==> src/rtl/fifo_mac_pkg.sv <==
// fifo_mac_pkg: shared defaults and controller state type for the FIFO-fed
// dot-product engine.
//   DEF_DATA_W : operand width of each FIFO word
//   DEF_LEN    : operand pairs per dot product (1..256)
//   DEF_ACC_W  : accumulator / result width
//   state_t    : controller states IDLE, RUN, DRAIN, DONE
package fifo_mac_pkg;

  localparam int DEF_DATA_W = 8;
  localparam int DEF_LEN    = 8;
  localparam int DEF_ACC_W  = 24;

  typedef enum logic [1:0] {
    IDLE  = 2'd0,
    RUN   = 2'd1,
    DRAIN = 2'd2,
    DONE  = 2'd3
  } state_t;

endpackage

==> src/rtl/fifo_mac_if.sv <==
// fifo_mac_if: handshake/bus bundle between fifo_mac and its environment.
//   start            : request one dot product
//   a_empty, b_empty : upstream FIFO empty flags
//   a_data, b_data   : FIFO read data, valid the cycle after rden
//   a_rden, b_rden   : FIFO read enables
//   busy, done       : computation in progress / one-cycle completion pulse
//   result           : dot product, held until the next completion
// Modports: slave = fifo_mac, master = the FIFO/requester side.
interface fifo_mac_if
  import fifo_mac_pkg::*;
#(
  parameter int DATA_W = DEF_DATA_W,
  parameter int ACC_W  = DEF_ACC_W
);

  logic              start;
  logic              a_empty;
  logic              b_empty;
  logic [DATA_W-1:0] a_data;
  logic [DATA_W-1:0] b_data;
  logic              a_rden;
  logic              b_rden;
  logic              busy;
  logic              done;
  logic [ACC_W-1:0]  result;

  modport master (
    output start, a_empty, b_empty, a_data, b_data,
    input  a_rden, b_rden, busy, done, result
  );

  modport slave (
    input  start, a_empty, b_empty, a_data, b_data,
    output a_rden, b_rden, busy, done, result
  );

endinterface

==> src/rtl/fifo_mac_mac.sv <==
// mac: multiply-accumulate datapath.
//   clk, rst : clock, asynchronous active-high reset
//   en       : accumulate a*b this cycle
//   clr      : clear the accumulator (wins over en)
//   a, b     : unsigned operands
//   acc      : running sum, wraps modulo 2^ACC_W
module mac
  import fifo_mac_pkg::*;
#(
  parameter int DATA_W = DEF_DATA_W,
  parameter int ACC_W  = DEF_ACC_W
) (
  input  logic              clk,
  input  logic              rst,
  input  logic              en,
  input  logic              clr,
  input  logic [DATA_W-1:0] a,
  input  logic [DATA_W-1:0] b,
  output logic [ACC_W-1:0]  acc
);

  logic [2*DATA_W-1:0] w_prod;

  assign w_prod = a * b;

  always_ff @(posedge clk or posedge rst) begin
    if (rst) begin
      acc <= '0;
    end else if (clr) begin
      acc <= '0;
    end else if (en) begin
      acc <= acc + ACC_W'(w_prod);
    end
  end

endmodule

==> src/rtl/fifo_mac.sv <==
// fifo_mac: reads LEN operand pairs from two upstream FIFOs and returns
// their unsigned dot product.
//   clk, rst : clock, asynchronous active-high reset
//   bus      : fifo_mac_if slave (start, FIFO flags/data/rden, busy, done,
//              result)
module fifo_mac
  import fifo_mac_pkg::*;
#(
  parameter int DATA_W = DEF_DATA_W,
  parameter int LEN    = DEF_LEN,
  parameter int ACC_W  = DEF_ACC_W
) (
  input  logic      clk,
  input  logic      rst,
  fifo_mac_if.slave bus
);

  localparam int               CNT_W  = $clog2(LEN + 1);
  localparam logic [CNT_W-1:0] LEN_C  = CNT_W'(LEN);
  localparam logic [CNT_W-1:0] LAST_C = CNT_W'(LEN - 1);

  state_t             r_state;
  logic [CNT_W-1:0]   r_issued;
  logic [CNT_W-1:0]   r_accepted;
  logic               r_valid;
  logic [ACC_W-1:0]   r_result;
  logic [ACC_W-1:0]   w_acc;
  logic               w_rd;
  logic               w_clr;

  assign w_rd  = (r_state == RUN) && !bus.a_empty && !bus.b_empty &&
                 (r_issued < LEN_C);
  assign w_clr = (r_state == IDLE) && bus.start;

  mac #(
    .DATA_W (DATA_W),
    .ACC_W  (ACC_W)
  ) u_mac (
    .clk (clk),
    .rst (rst),
    .en  (r_valid),
    .clr (w_clr),
    .a   (bus.a_data),
    .b   (bus.b_data),
    .acc (w_acc)
  );

  always_ff @(posedge clk or posedge rst) begin
    if (rst) begin
      r_state    <= IDLE;
      r_issued   <= '0;
      r_accepted <= '0;
      r_valid    <= 1'b0;
      r_result   <= '0;
    end else begin
      // Data returns one cycle after its read enable.
      r_valid <= w_rd;
      if (r_valid) begin
        r_accepted <= r_accepted + CNT_W'(1);
      end
      case (r_state)
        IDLE: begin
          if (bus.start) begin
            r_issued   <= '0;
            r_accepted <= '0;
            r_state    <= RUN;
          end
        end
        RUN: begin
          if (w_rd) begin
            r_issued <= r_issued + CNT_W'(1);
            if (r_issued == LAST_C) begin
              r_state <= DRAIN;
            end
          end
        end
        DRAIN: begin
          if (r_valid && (r_accepted == LAST_C)) begin
            r_state <= DONE;
          end
        end
        DONE: begin
          r_result <= w_acc;
          r_state  <= IDLE;
        end
        default: r_state <= IDLE;
      endcase
    end
  end

  // The accumulator is final and frozen throughout DONE, so it is shown
  // directly in that cycle and captured into r_result as DONE exits; the
  // visible result therefore changes exactly on entry to DONE.
  assign bus.a_rden = w_rd;
  assign bus.b_rden = w_rd;
  assign bus.busy   = (r_state != IDLE);
  assign bus.done   = (r_state == DONE);
  assign bus.result = (r_state == DONE) ? w_acc : r_result;

endmodule

==> src/flat_wrapper.sv <==
// flat-port wrapper written by rule: the top's interface ports become plain ports
module fifo_mac_flat import fifo_mac_pkg::*;
#(
  parameter int DATA_W = DEF_DATA_W,
  parameter int LEN    = DEF_LEN,
  parameter int ACC_W  = DEF_ACC_W
)
  (clk, rst, bus_start, bus_a_empty, bus_b_empty, bus_a_data, bus_b_data, bus_a_rden, bus_b_rden, bus_busy, bus_done, bus_result);
  fifo_mac_if #(.DATA_W(DATA_W), .ACC_W(ACC_W)) bus_i ();
  input  logic clk;
  input  logic rst;
  input wire logic [$bits(bus_i.start)-1:0] bus_start;
  input wire logic [$bits(bus_i.a_empty)-1:0] bus_a_empty;
  input wire logic [$bits(bus_i.b_empty)-1:0] bus_b_empty;
  input wire logic [$bits(bus_i.a_data)-1:0] bus_a_data;
  input wire logic [$bits(bus_i.b_data)-1:0] bus_b_data;
  output wire logic [$bits(bus_i.a_rden)-1:0] bus_a_rden;
  output wire logic [$bits(bus_i.b_rden)-1:0] bus_b_rden;
  output wire logic [$bits(bus_i.busy)-1:0] bus_busy;
  output wire logic [$bits(bus_i.done)-1:0] bus_done;
  output wire logic [$bits(bus_i.result)-1:0] bus_result;
  assign bus_i.start = bus_start;
  assign bus_i.a_empty = bus_a_empty;
  assign bus_i.b_empty = bus_b_empty;
  assign bus_i.a_data = bus_a_data;
  assign bus_i.b_data = bus_b_data;
  assign bus_a_rden = bus_i.a_rden;
  assign bus_b_rden = bus_i.b_rden;
  assign bus_busy = bus_i.busy;
  assign bus_done = bus_i.done;
  assign bus_result = bus_i.result;
  fifo_mac #(.DATA_W(DATA_W), .LEN(LEN), .ACC_W(ACC_W)) u_core (.clk(clk), .rst(rst), .bus(bus_i));
endmodule
==> config.mk <==
export PLATFORM = asap7
export DESIGN_NAME = fifo_mac_flat
export DESIGN_NICKNAME = d
export VERILOG_FILES = /design/src/rtl/fifo_mac_pkg.sv /design/src/rtl/fifo_mac_if.sv /design/src/rtl/fifo_mac_mac.sv /design/src/rtl/fifo_mac.sv /design/src/flat_wrapper.sv
export SDC_FILE = /design/constraint.sdc
export NUM_CORES = 1
export LEC_CHECK = 0
export ABC_AREA = 0
export BUFFER_PORTS_ARGS = -buffer_cell BUFx3_ASAP7_75t_R
export CORE_MARGIN = 2
export CORE_UTILIZATION = 30
export CORNER = BC
export DETAILED_ROUTE_END_ITERATION = 7
export PLACE_DENSITY_LB_ADDON = 0.1
export SLEW_MARGIN = 20
export SYNTH_ARGS = -nofsm -noshare
export SYNTH_HDL_FRONTEND = slang
export SYNTH_SLANG_ARGS = --single-unit
==> constraint.sdc <==
# times in ps, capacitances in fF
create_clock -name clk -period 590 [get_ports clk]
set_input_delay 59 -clock clk [delete_from_list [all_inputs] [get_ports clk]]
set_output_delay 59 -clock clk [all_outputs]
set_load 1 [all_outputs]
==> results of run 1 <==
## kinds of logic after synthesis
family          Yosys count  synth area share
simple gates            197             0.223
xor+xnor                 62             0.126
compound gates          102             0.151
other cells               1          0.000549
flops                    59             0.281
fa+ha+maj                61             0.143
buf+inv                 109            0.0747
## sequential cells by signal, indices dropped and copies added, names as in the netlist
name	flops
u_core.r_issued	4
u_core.r_state	2
u_core.r_valid	1
u_core.r_result	24
u_core.u_mac.acc	24
u_core.r_accepted	4
## worst register-to-register path: cells and delay by family (launching register included)
family	cells	stage delay (ps)
compound gates	3	65
simple gates	2	39
flops	1	56
fa+ha+maj	6	236
xor+xnor	2	57
buf+inv	1	19
## per-layer routing
layer  track usage  up-vias
M1               -     1873
M2           0.109     2972
M3           0.101      168
M4          0.0143       37
M5         0.00793        0
M6               0        0
M7               0        -
## per-stage QoR
stage | util | hold slack, ps
finish | 0.347 | 36.5
CTS | 0.347 | 35.3
floorplan | - | 37.8
detailed placement | 0.339 | 37.6
global route | 0.347 | 35.9
global placement | 0.339 | 37.3
## worst max-delay path by stage
stage / from / end / slack, ps / cells after the start
2_1_floorplan: bus_b_data[0] / u_core.u_mac.acc[18] / 88 / 16
3_3_place_gp: bus_b_data[0] / u_core.u_mac.acc[18] / 72 / 16
3_5_place_dp: bus_b_data[0] / u_core.u_mac.acc[18] / 69 / 16
4_1_cts: u_core.u_mac.acc[5] / u_core.u_mac.acc[18] / 102 / 14
5_1_grt: u_core.u_mac.acc[5] / u_core.u_mac.acc[18] / 84 / 14
6_report: u_core.u_mac.acc[5] / u_core.u_mac.acc[18] / 105 / 14
## cell type report
type / count / share of cell area
Inverter: 78 / 0.0383
Clock inverter: 2 / 0.00179
Multi-Input combinational cell: 422 / 0.573
Tie cell: 59 / 0.0288
Sequential cell: 59 / 0.250
Tap cell: 118 / 0.0385
Clock buffer: 14 / 0.0213
Timing Repair Buffer: 49 / 0.0479
## placed cells by master, fill, tap and decap left out, types with 12 or more instances in the layout
| cell type | Yosys | layout |
|---|---|---|
| DFFASRHQNx1 | 59 | 59 |
| OA211x2 | 17 | 17 |
| INVx1 | 78 | 77 |
| XOR2x2 | 14 | 14 |
| BUFx3 | 1 | 49 |
| MAJx2 | 14 | 14 |
| NAND2x1 | 67 | 67 |
| OR2x2 | 12 | 12 |
| AO21x1 | 18 | 18 |
| AND3x1 | 17 | 17 |
| TIEHIx1 | 1 | 59 |
| OA21x2 | 18 | 18 |
| AOI21x1 | 21 | 21 |
| AND2x2 | 61 | 61 |
| NOR2x1 | 19 | 19 |
| XNOR2x2 | 39 | 39 |
| FAx1 | 47 | 47 |
## power by group
part / internal, mW / switching [mW] / leakage (nW)
Combinational: 0.263 / 0.235 / 48.0
Clock: 0.0835 / 0.0584 / 1.71
Sequential: 0.105 / 0.00882 / 6.28
Total: 0.452 / 0.302 / 56.0
==> flow_summary.toml, run 1 <==
[hold_path]
holdPathEnd = "u_core.r_valid"
min_path_cells = 3
min-delay-start = "bus_b_empty"
hp-class = "in -> reg"

[route]
drt-total-wl_mm = 1.61
top_layer_used = "M5"
drt_pass1_iterations = 3
vias = 5050
routed-wl-m4_um = 81
wl_m3_um = 848
wl_per_cell_um = 2.01
drtAntennaViolNets = 0
m2_length_um = 645
drtIter0Drc = 123
drc_errors = 0
via_per_inst = 6.30

[worst_setup_path]
r2r_cells = 14
critPathCaptureType = "register"
max_stage_delay_ps = 56
critPathLaunchType = "register"
cp_max_fo = 4
reg2reg_slack_ps = 105
reg2reg_to = "u_core.u_mac.acc[18]"
cp.arrival_ps = 518
crit_buf_inv = 1
r2r_start = "u_core.u_mac.acc[5]"
slowest_stage = "DFFASRHQNx1"
path_cells = "FAx1 -> FAx1 -> XOR2x2 -> FAx1 -> INVx1 -> FAx1 -> MAJx2 -> OA221x2 -> OR3x1 -> MAJx2 -> OA21x2 -> OAI21x1 -> XNOR2x2 -> AND2x4"
path_class = "reg -> reg"
cp_common_cell = "FAx1"
worstPathRequired_ps = 623
critPathTopFamily = "adder cells"

[timing]
tns_ps = 0
finalSetupViolations = 0
maxSlewViolCount = 0
fin_skew_ps = 2.78
hold_violations = 0
tightest_slew_ps = 220
grt_setup_unrepaired = "false"
max_slew_margin = 0.314
fin_ws_ps = 105
max_freq_mhz = 2060
period_share = 0.822
min_period_ps = 485

[synthesis]
netlist_area_um2 = 79.7
yosys_warnings = 1
synth_top_area_share = 0.281
synthTopCellsByCount = "78 x INVx1, 67 x NAND2x1, 61 x AND2x2"
ys_ff_latch = 59
syn_inst = 591
async_reset_ff_frac = 1.00
synth_most_common_cell = "INVx1"
syn_avg_cell_area_um2 = 0.135
synth.area.top_cells = "DFFASRHQNx1 28%, FAx1 12%, XNOR2x2 7.9%, NAND2x1 7.4%, AND2x2 6.7%"
ys.flop_type = "DFFASRHQNx1"
yosysTopAreaCell = "DFFASRHQNx1"
synthDistinctLibCells = 39
yosysSeqAreaShare = 0.281

[global_routing]
grt_pass1_wl_mm = 2.58
grt-ovfl-total = 0
grt_usage = 0.0480
grt_max_degree = 60
grt_pass1_vias = 4840

[place]
placed_cell_area_um2 = 87.4
placed_cells = 785
dp_hpwl_mm = 1.32
gp_congestion = 0.533
place_ws_ps = 69.1
port_buffers = 48

[cells_and_area]
final_cells = 801
multi_input_area_um2 = 51.3
fillCellCount = 1302
area_growth_pct = 12.3
regArea_um2 = 22.4
design_area_um2 = 89.5
diodes = 0
nNetsFinal = 746
drive_gt1_frac = 0.370

[power]
p_leak_nw = 56.0
ir_drop_mv = 2.85
power_density_nw_per_um2 = 8430
finalPower_uw = 754

[floorplanning]
num_rows = 59
coreArea_um2 = 258
die_x_um = 20.3
ioPinCount = 49
dieArea_um2 = 412
initial_core_util = 0.309
die_y_um = 20.3

[cts]
cts-root-buf = "BUFx4"
cts_tree = "done"
clkLatencyLatePin_ps = 46
ctsHoldBuffers = 0
cts-resized-gates = 0
cts_sinks = 59
clk_pin_slew_ps = 16
clockBufferDepth = 2
postCtsSetupBuffers = 0
htreeDepth = 3
cts_buffers = 9

[run]
drv_cap = 0

[status]
status = "complete, no violations"
No activity file was read; power rests on OpenSTA's default activity.
==> inputs of run 2 (changes only) <==
==> constraint.sdc (replaced) <==
# times in ps, capacitances in fF
create_clock -name clk -period 505 [get_ports clk]
set_input_delay 50.5 -clock clk [delete_from_list [all_inputs] [get_ports clk]]
set_output_delay 50.5 -clock clk [all_outputs]
set_load 1 [all_outputs]
==> flow_summary.toml, run 2 (synthesized netlist as in run 1, its figures left out) <==
[floorplanning]
coreArea_um2 = 258
ioPinCount = 49
die_x_um = 20.3
dieArea_um2 = 412
die_y_um = 20.3
initial_core_util = 0.309
num_rows = 59

[cts]
cts_buffers = 9
clk_pin_slew_ps = 15
ctsHoldBuffers = 0
cts_tree = "done"
cts-root-buf = "BUFx4"
htreeDepth = 3
postCtsSetupBuffers = 0
cts-resized-gates = 0
clockBufferDepth = 2
cts_sinks = 59
clkLatencyLatePin_ps = 47

[hold_path]
hp-class = "in -> reg"
min_path_cells = 3
min-delay-start = "bus_b_empty"
holdPathEnd = "u_core.r_valid"

[timing]
maxSlewViolCount = 0
period_share = 0.945
max_slew_margin = 0.319
finalSetupViolations = 0
min_period_ps = 477
tns_ps = 0
grt_setup_unrepaired = "false"
fin_skew_ps = 2.92
max_freq_mhz = 2100
hold_violations = 0
tightest_slew_ps = 218

[route]
drt-total-wl_mm = 1.64
drt_pass1_iterations = 3
routed-wl-m4_um = 91
vias = 5199
drc_errors = 0
wl_per_cell_um = 1.99
drtAntennaViolNets = 0
drtIter0Drc = 73
top_layer_used = "M5"
wl_m3_um = 885
m2_length_um = 627
via_per_inst = 6.32

[place]
dp_hpwl_mm = 1.34
placed_cells = 807
port_buffers = 48
gp_congestion = 0.540

[worst_setup_path]
cp.arrival_ps = 510
critPathCaptureType = "register"
cp_max_fo = 4
r2r_cells = 14
reg2reg_to = "u_core.u_mac.acc[18]"
worstPathRequired_ps = 538
path_class = "reg -> reg"
r2r_start = "u_core.u_mac.acc[5]"
critPathLaunchType = "register"
reg2reg_slack_ps = 28

[cells_and_area]
layout_commonest_cell = "INVx1"
nNetsFinal = 768
fillCellCount = 1322
diodes = 0
final_cell_mix = "77 x INVx1, 71 x BUFx3, 67 x NAND2x1"
area_growth_pct = 14.5
final_cells = 823
drive_gt1_frac = 0.390
reg.largest.list = "u_core.r_result (24), u_core.u_mac.acc (24)"

[power]
power_density_nw_per_um2 = 9750
ir_drop_mv = 3.27
p_leak_nw = 57.8

[global_routing]
grt_max_degree = 60
grt_pass1_vias = 5096
grt_pass1_wl_mm = 2.65
grt_usage = 0.0496
grt-ovfl-total = 0

[status]
status = "complete, no violations"

[run]
drv_cap = 0
==> run 2: cell types whose count changed in the layout (fill, tap and decap cells not counted) <==
cell	previous run	this run
INVx4	1	0
BUFx12	2	1
BUFx3	49	71
INVx3	1	3
==> run 2: per-layer routing <==
| layer | track usage | up-vias |
|---|---|---|
| M7 | 0 | - |
| M6 | 0 | 0 |
| M5 | 0.00812 | 0 |
| M4 | 0.0147 | 35 |
| M3 | 0.107 | 189 |
| M2 | 0.109 | 3057 |
| M1 | - | 1918 |
==> run 2: area by class of cell <==
class | count | area, µm² | share of cell area
clock inverters | 3 | 0.219 | 0.00240
tie cells | 59 | 2.58 | 0.0283
flip-flops and latches | 59 | 22.4 | 0.245
multi-input cells | 422 | 51.3 | 0.562
inverters | 78 | 3.43 | 0.0376
clock buffers | 13 | 1.68 | 0.0184
repair buffers | 71 | 6.21 | 0.0681
well taps | 118 | 3.44 | 0.0377
==> run 2: worst max-delay path: stages (launching register included) <==
cell and delay (ps):
DFFASRHQNx1 58, FAx1 49, FAx1 50, XOR2x2 31
FAx1 54, INVx1 19, FAx1 22, MAJx2 30
OA221x2 24, OR3x1 25, MAJx2 24, OA21x2 23
OAI21x1 16, XNOR2x2 24, AND2x4 13
==> run 2: stage by stage <==
| stage | power (mW) | worst slack [ps] | cell area, µm² | hold WS, ps | util |
|---|---|---|---|---|---|
| floorplan | 0.675 | 11.0 | 82.2 | 37.8 | - |
| global placement | 0.743 | 0.116 | 89.3 | 37.3 | 0.346 |
| detailed placement | 0.745 | 0.718 | 89.3 | 37.5 | 0.346 |
| CTS | 0.898 | 25.2 | 91.2 | 28.0 | 0.354 |
| global route | 0.929 | 4.00 | 91.2 | 28.2 | 0.354 |
| finish | 0.889 | 27.8 | 91.2 | 29.8 | 0.354 |
==> run 2: worst max path at each step <==
stage / to / cells past startpoint / slack [ps] / start
after floorplan: u_core.u_mac.acc[18] / 16 / 11 / bus_b_data[0]
after global placement: u_core.u_mac.acc[23] / 17 / 0.1 / bus_b_data[3]
after detailed placement: u_core.u_mac.acc[20] / 17 / 0.7 / bus_a_data[5]
after CTS: u_core.u_mac.acc[18] / 14 / 25 / u_core.u_mac.acc[6]
after global routing: u_core.u_mac.acc[18] / 14 / 4 / u_core.u_mac.acc[6]
final: u_core.u_mac.acc[18] / 14 / 28 / u_core.u_mac.acc[5]
==> run 2: power breakdown <==
group	internal [mW]	total (mW)	switching [mW]	leakage, nW
sequential	0.123	0.134	0.0105	6.28
combinational	0.325	0.604	0.279	50.0
clock	0.0851	0.152	0.0672	1.52
total	0.533	0.889	0.356	57.8
==> inputs of run 3 (changes only) <==
==> constraint.sdc (replaced) <==
# times in ps, capacitances in fF
create_clock -name clk -period 580 [get_ports clk]
set_input_delay 58 -clock clk [delete_from_list [all_inputs] [get_ports clk]]
set_output_delay 58 -clock clk [all_outputs]
set_load 1 [all_outputs]
==> flow_summary.toml, run 3 (synthesized netlist as in run 1, its figures left out) <==
[timing]
hold_violations = 0
tns_ps = 0
max_freq_mhz = 2050
tightest_slew_ps = 214
max_slew_margin = 0.332
period_share = 0.839
min_period_ps = 487
maxSlewViolCount = 0
grt_setup_unrepaired = "false"
finalSetupViolations = 0
fin_skew_ps = 3.06

[power]
p_leak_nw = 55.9
ir_drop_mv = 2.67
clockPowerShare = 0.172
finalPower_uw = 762
swShare = 0.410
sequentialPowerShare = 0.152
p_sw_uw = 312
internal_power_uw = 450
power_density_nw_per_um2 = 8520
combPwrFrac = 0.676

[route]
wl_per_cell_um = 2.00
drc_errors = 0
vias = 5047
drt_pass1_iterations = 3
m2_length_um = 640
drtIter0Drc = 152
top_layer_used = "M5"
wl_m3_um = 847
via_per_inst = 6.29
routed-wl-m4_um = 84
drt-total-wl_mm = 1.60
drtAntennaViolNets = 0

[cells_and_area]
final_cells = 803
reg.largest.list = "u_core.r_result (24), u_core.u_mac.acc (24)"
diodes = 0
multi_input_area_um2 = 51.3
layout_commonest_cell = "INVx1"
design_area_um2 = 89.4
fillCellCount = 1266
regArea_um2 = 22.4
nNetsFinal = 748
area_growth_pct = 12.3
final_cell_mix = "77 x INVx1, 67 x NAND2x1, 61 x AND2x2"
final_util = 0.347
drive_gt1_frac = 0.372

[worst_setup_path]
path_cells = "FAx1 -> FAx1 -> XOR2x2 -> FAx1 -> INVx1 -> FAx1 -> MAJx2 -> OA221x2 -> OR3x1 -> MAJx2 -> OA21x2 -> OAI21x1 -> XNOR2x2 -> AND2x4"
max_stage_delay_ps = 56
cp.arrival_ps = 520
worstPathRequired_ps = 613
cp_common_cell = "FAx1"
critPathLaunchType = "register"
cp_max_fo = 4
slowest_stage = "DFFASRHQNx1"
path_class = "reg -> reg"
critPathCaptureType = "register"

[cts]
clockBufferDepth = 2
ctsHoldBuffers = 0
cts-resized-gates = 0
cts_buffers = 9
clkLatencyLatePin_ps = 47
cts_sinks = 59
postCtsSetupBuffers = 0
clk_pin_slew_ps = 16
htreeDepth = 3
cts_tree = "done"
cts-root-buf = "BUFx4"

[global_routing]
grt_pass1_vias = 4971
grt_max_degree = 60
grt_usage = 0.0485
grt_pass1_wl_mm = 2.62
grt-ovfl-total = 0

[place]
port_buffers = 48
placed_cells = 787
placed_cell_area_um2 = 87.6
dp_hpwl_mm = 1.32
gp_congestion = 0.534

[floorplanning]
ioPinCount = 49
initial_core_util = 0.309
num_rows = 59
coreArea_um2 = 258
dieArea_um2 = 412
die_x_um = 20.3
die_y_um = 20.3

[status]
status = "complete, no violations"

[hold_path]
hp-class = "in -> reg"

[run]
drv_cap = 0
## run 3: area by class of cell
cell class              count  share of cell area
flip-flops and latches     59               0.250
clock inverters             4             0.00407
clock buffers              12              0.0168
multi-input cells         422               0.574
well taps                 118              0.0385
repair buffers             51              0.0499
tie cells                  59              0.0289
inverters                  78              0.0383
## run 3: stage by stage
| stage | hold WS (ps) | setup WS, ps |
|---|---|---|
| 2_1_floorplan | 37.8 | 78.5 |
| 3_3_place_gp | 37.3 | 63.3 |
| 3_5_place_dp | 37.6 | 59.0 |
| 4_1_cts | 33.7 | 92.1 |
| 5_1_grt | 34.3 | 76.0 |
| 6_report | 34.7 | 93.2 |
## run 3: final timing paths
kind | startpoint | cells after the start | endpoint | slack, ps
max | u_core.u_mac.acc[5] | 14 | u_core.u_mac.acc[18] | 93
min | bus_b_empty | 3 | u_core.r_valid | 35
max reg2reg | u_core.u_mac.acc[5] | 14 | u_core.u_mac.acc[18] | 93
min reg2reg | u_core.r_result[20] | 1 | u_core.r_result[20] | 37
max in group asynchronous | rst | 2 | u_core.r_result[9] | 480
min in group asynchronous | rst | 2 | u_core.r_result[23] | 47
## run 3: layer usage
| layer | vias to the layer above | GRT usage |
|---|---|---|
| M7 | - | 0 |
| M6 | 0 | 0 |
| M3 | 176 | 0.103 |
| M1 | 1875 | - |
| M5 | 0 | 0.00831 |
| M4 | 35 | 0.0152 |
| M2 | 2961 | 0.108 |
## run 3: power groups by stage
stage | Sequential, mW | Combinational (mW) | Clock [mW]
2_1_floorplan | 0.114 | 0.473 | 0
3_3_place_gp | 0.119 | 0.519 | 0
4_1_cts | 0.116 | 0.520 | 0.134
5_1_grt | 0.117 | 0.540 | 0.140
6_report | 0.116 | 0.515 | 0.131
3_5_place_dp | 0.119 | 0.520 | 0
## run 3: worst max-delay path: cells and delay by family, from the launching register on
kind	cells	cell delay, ps
buf+inv	1	20
compound gates	3	64
xor+xnor	2	57
simple gates	2	38
flops	1	56
fa+ha+maj	6	235
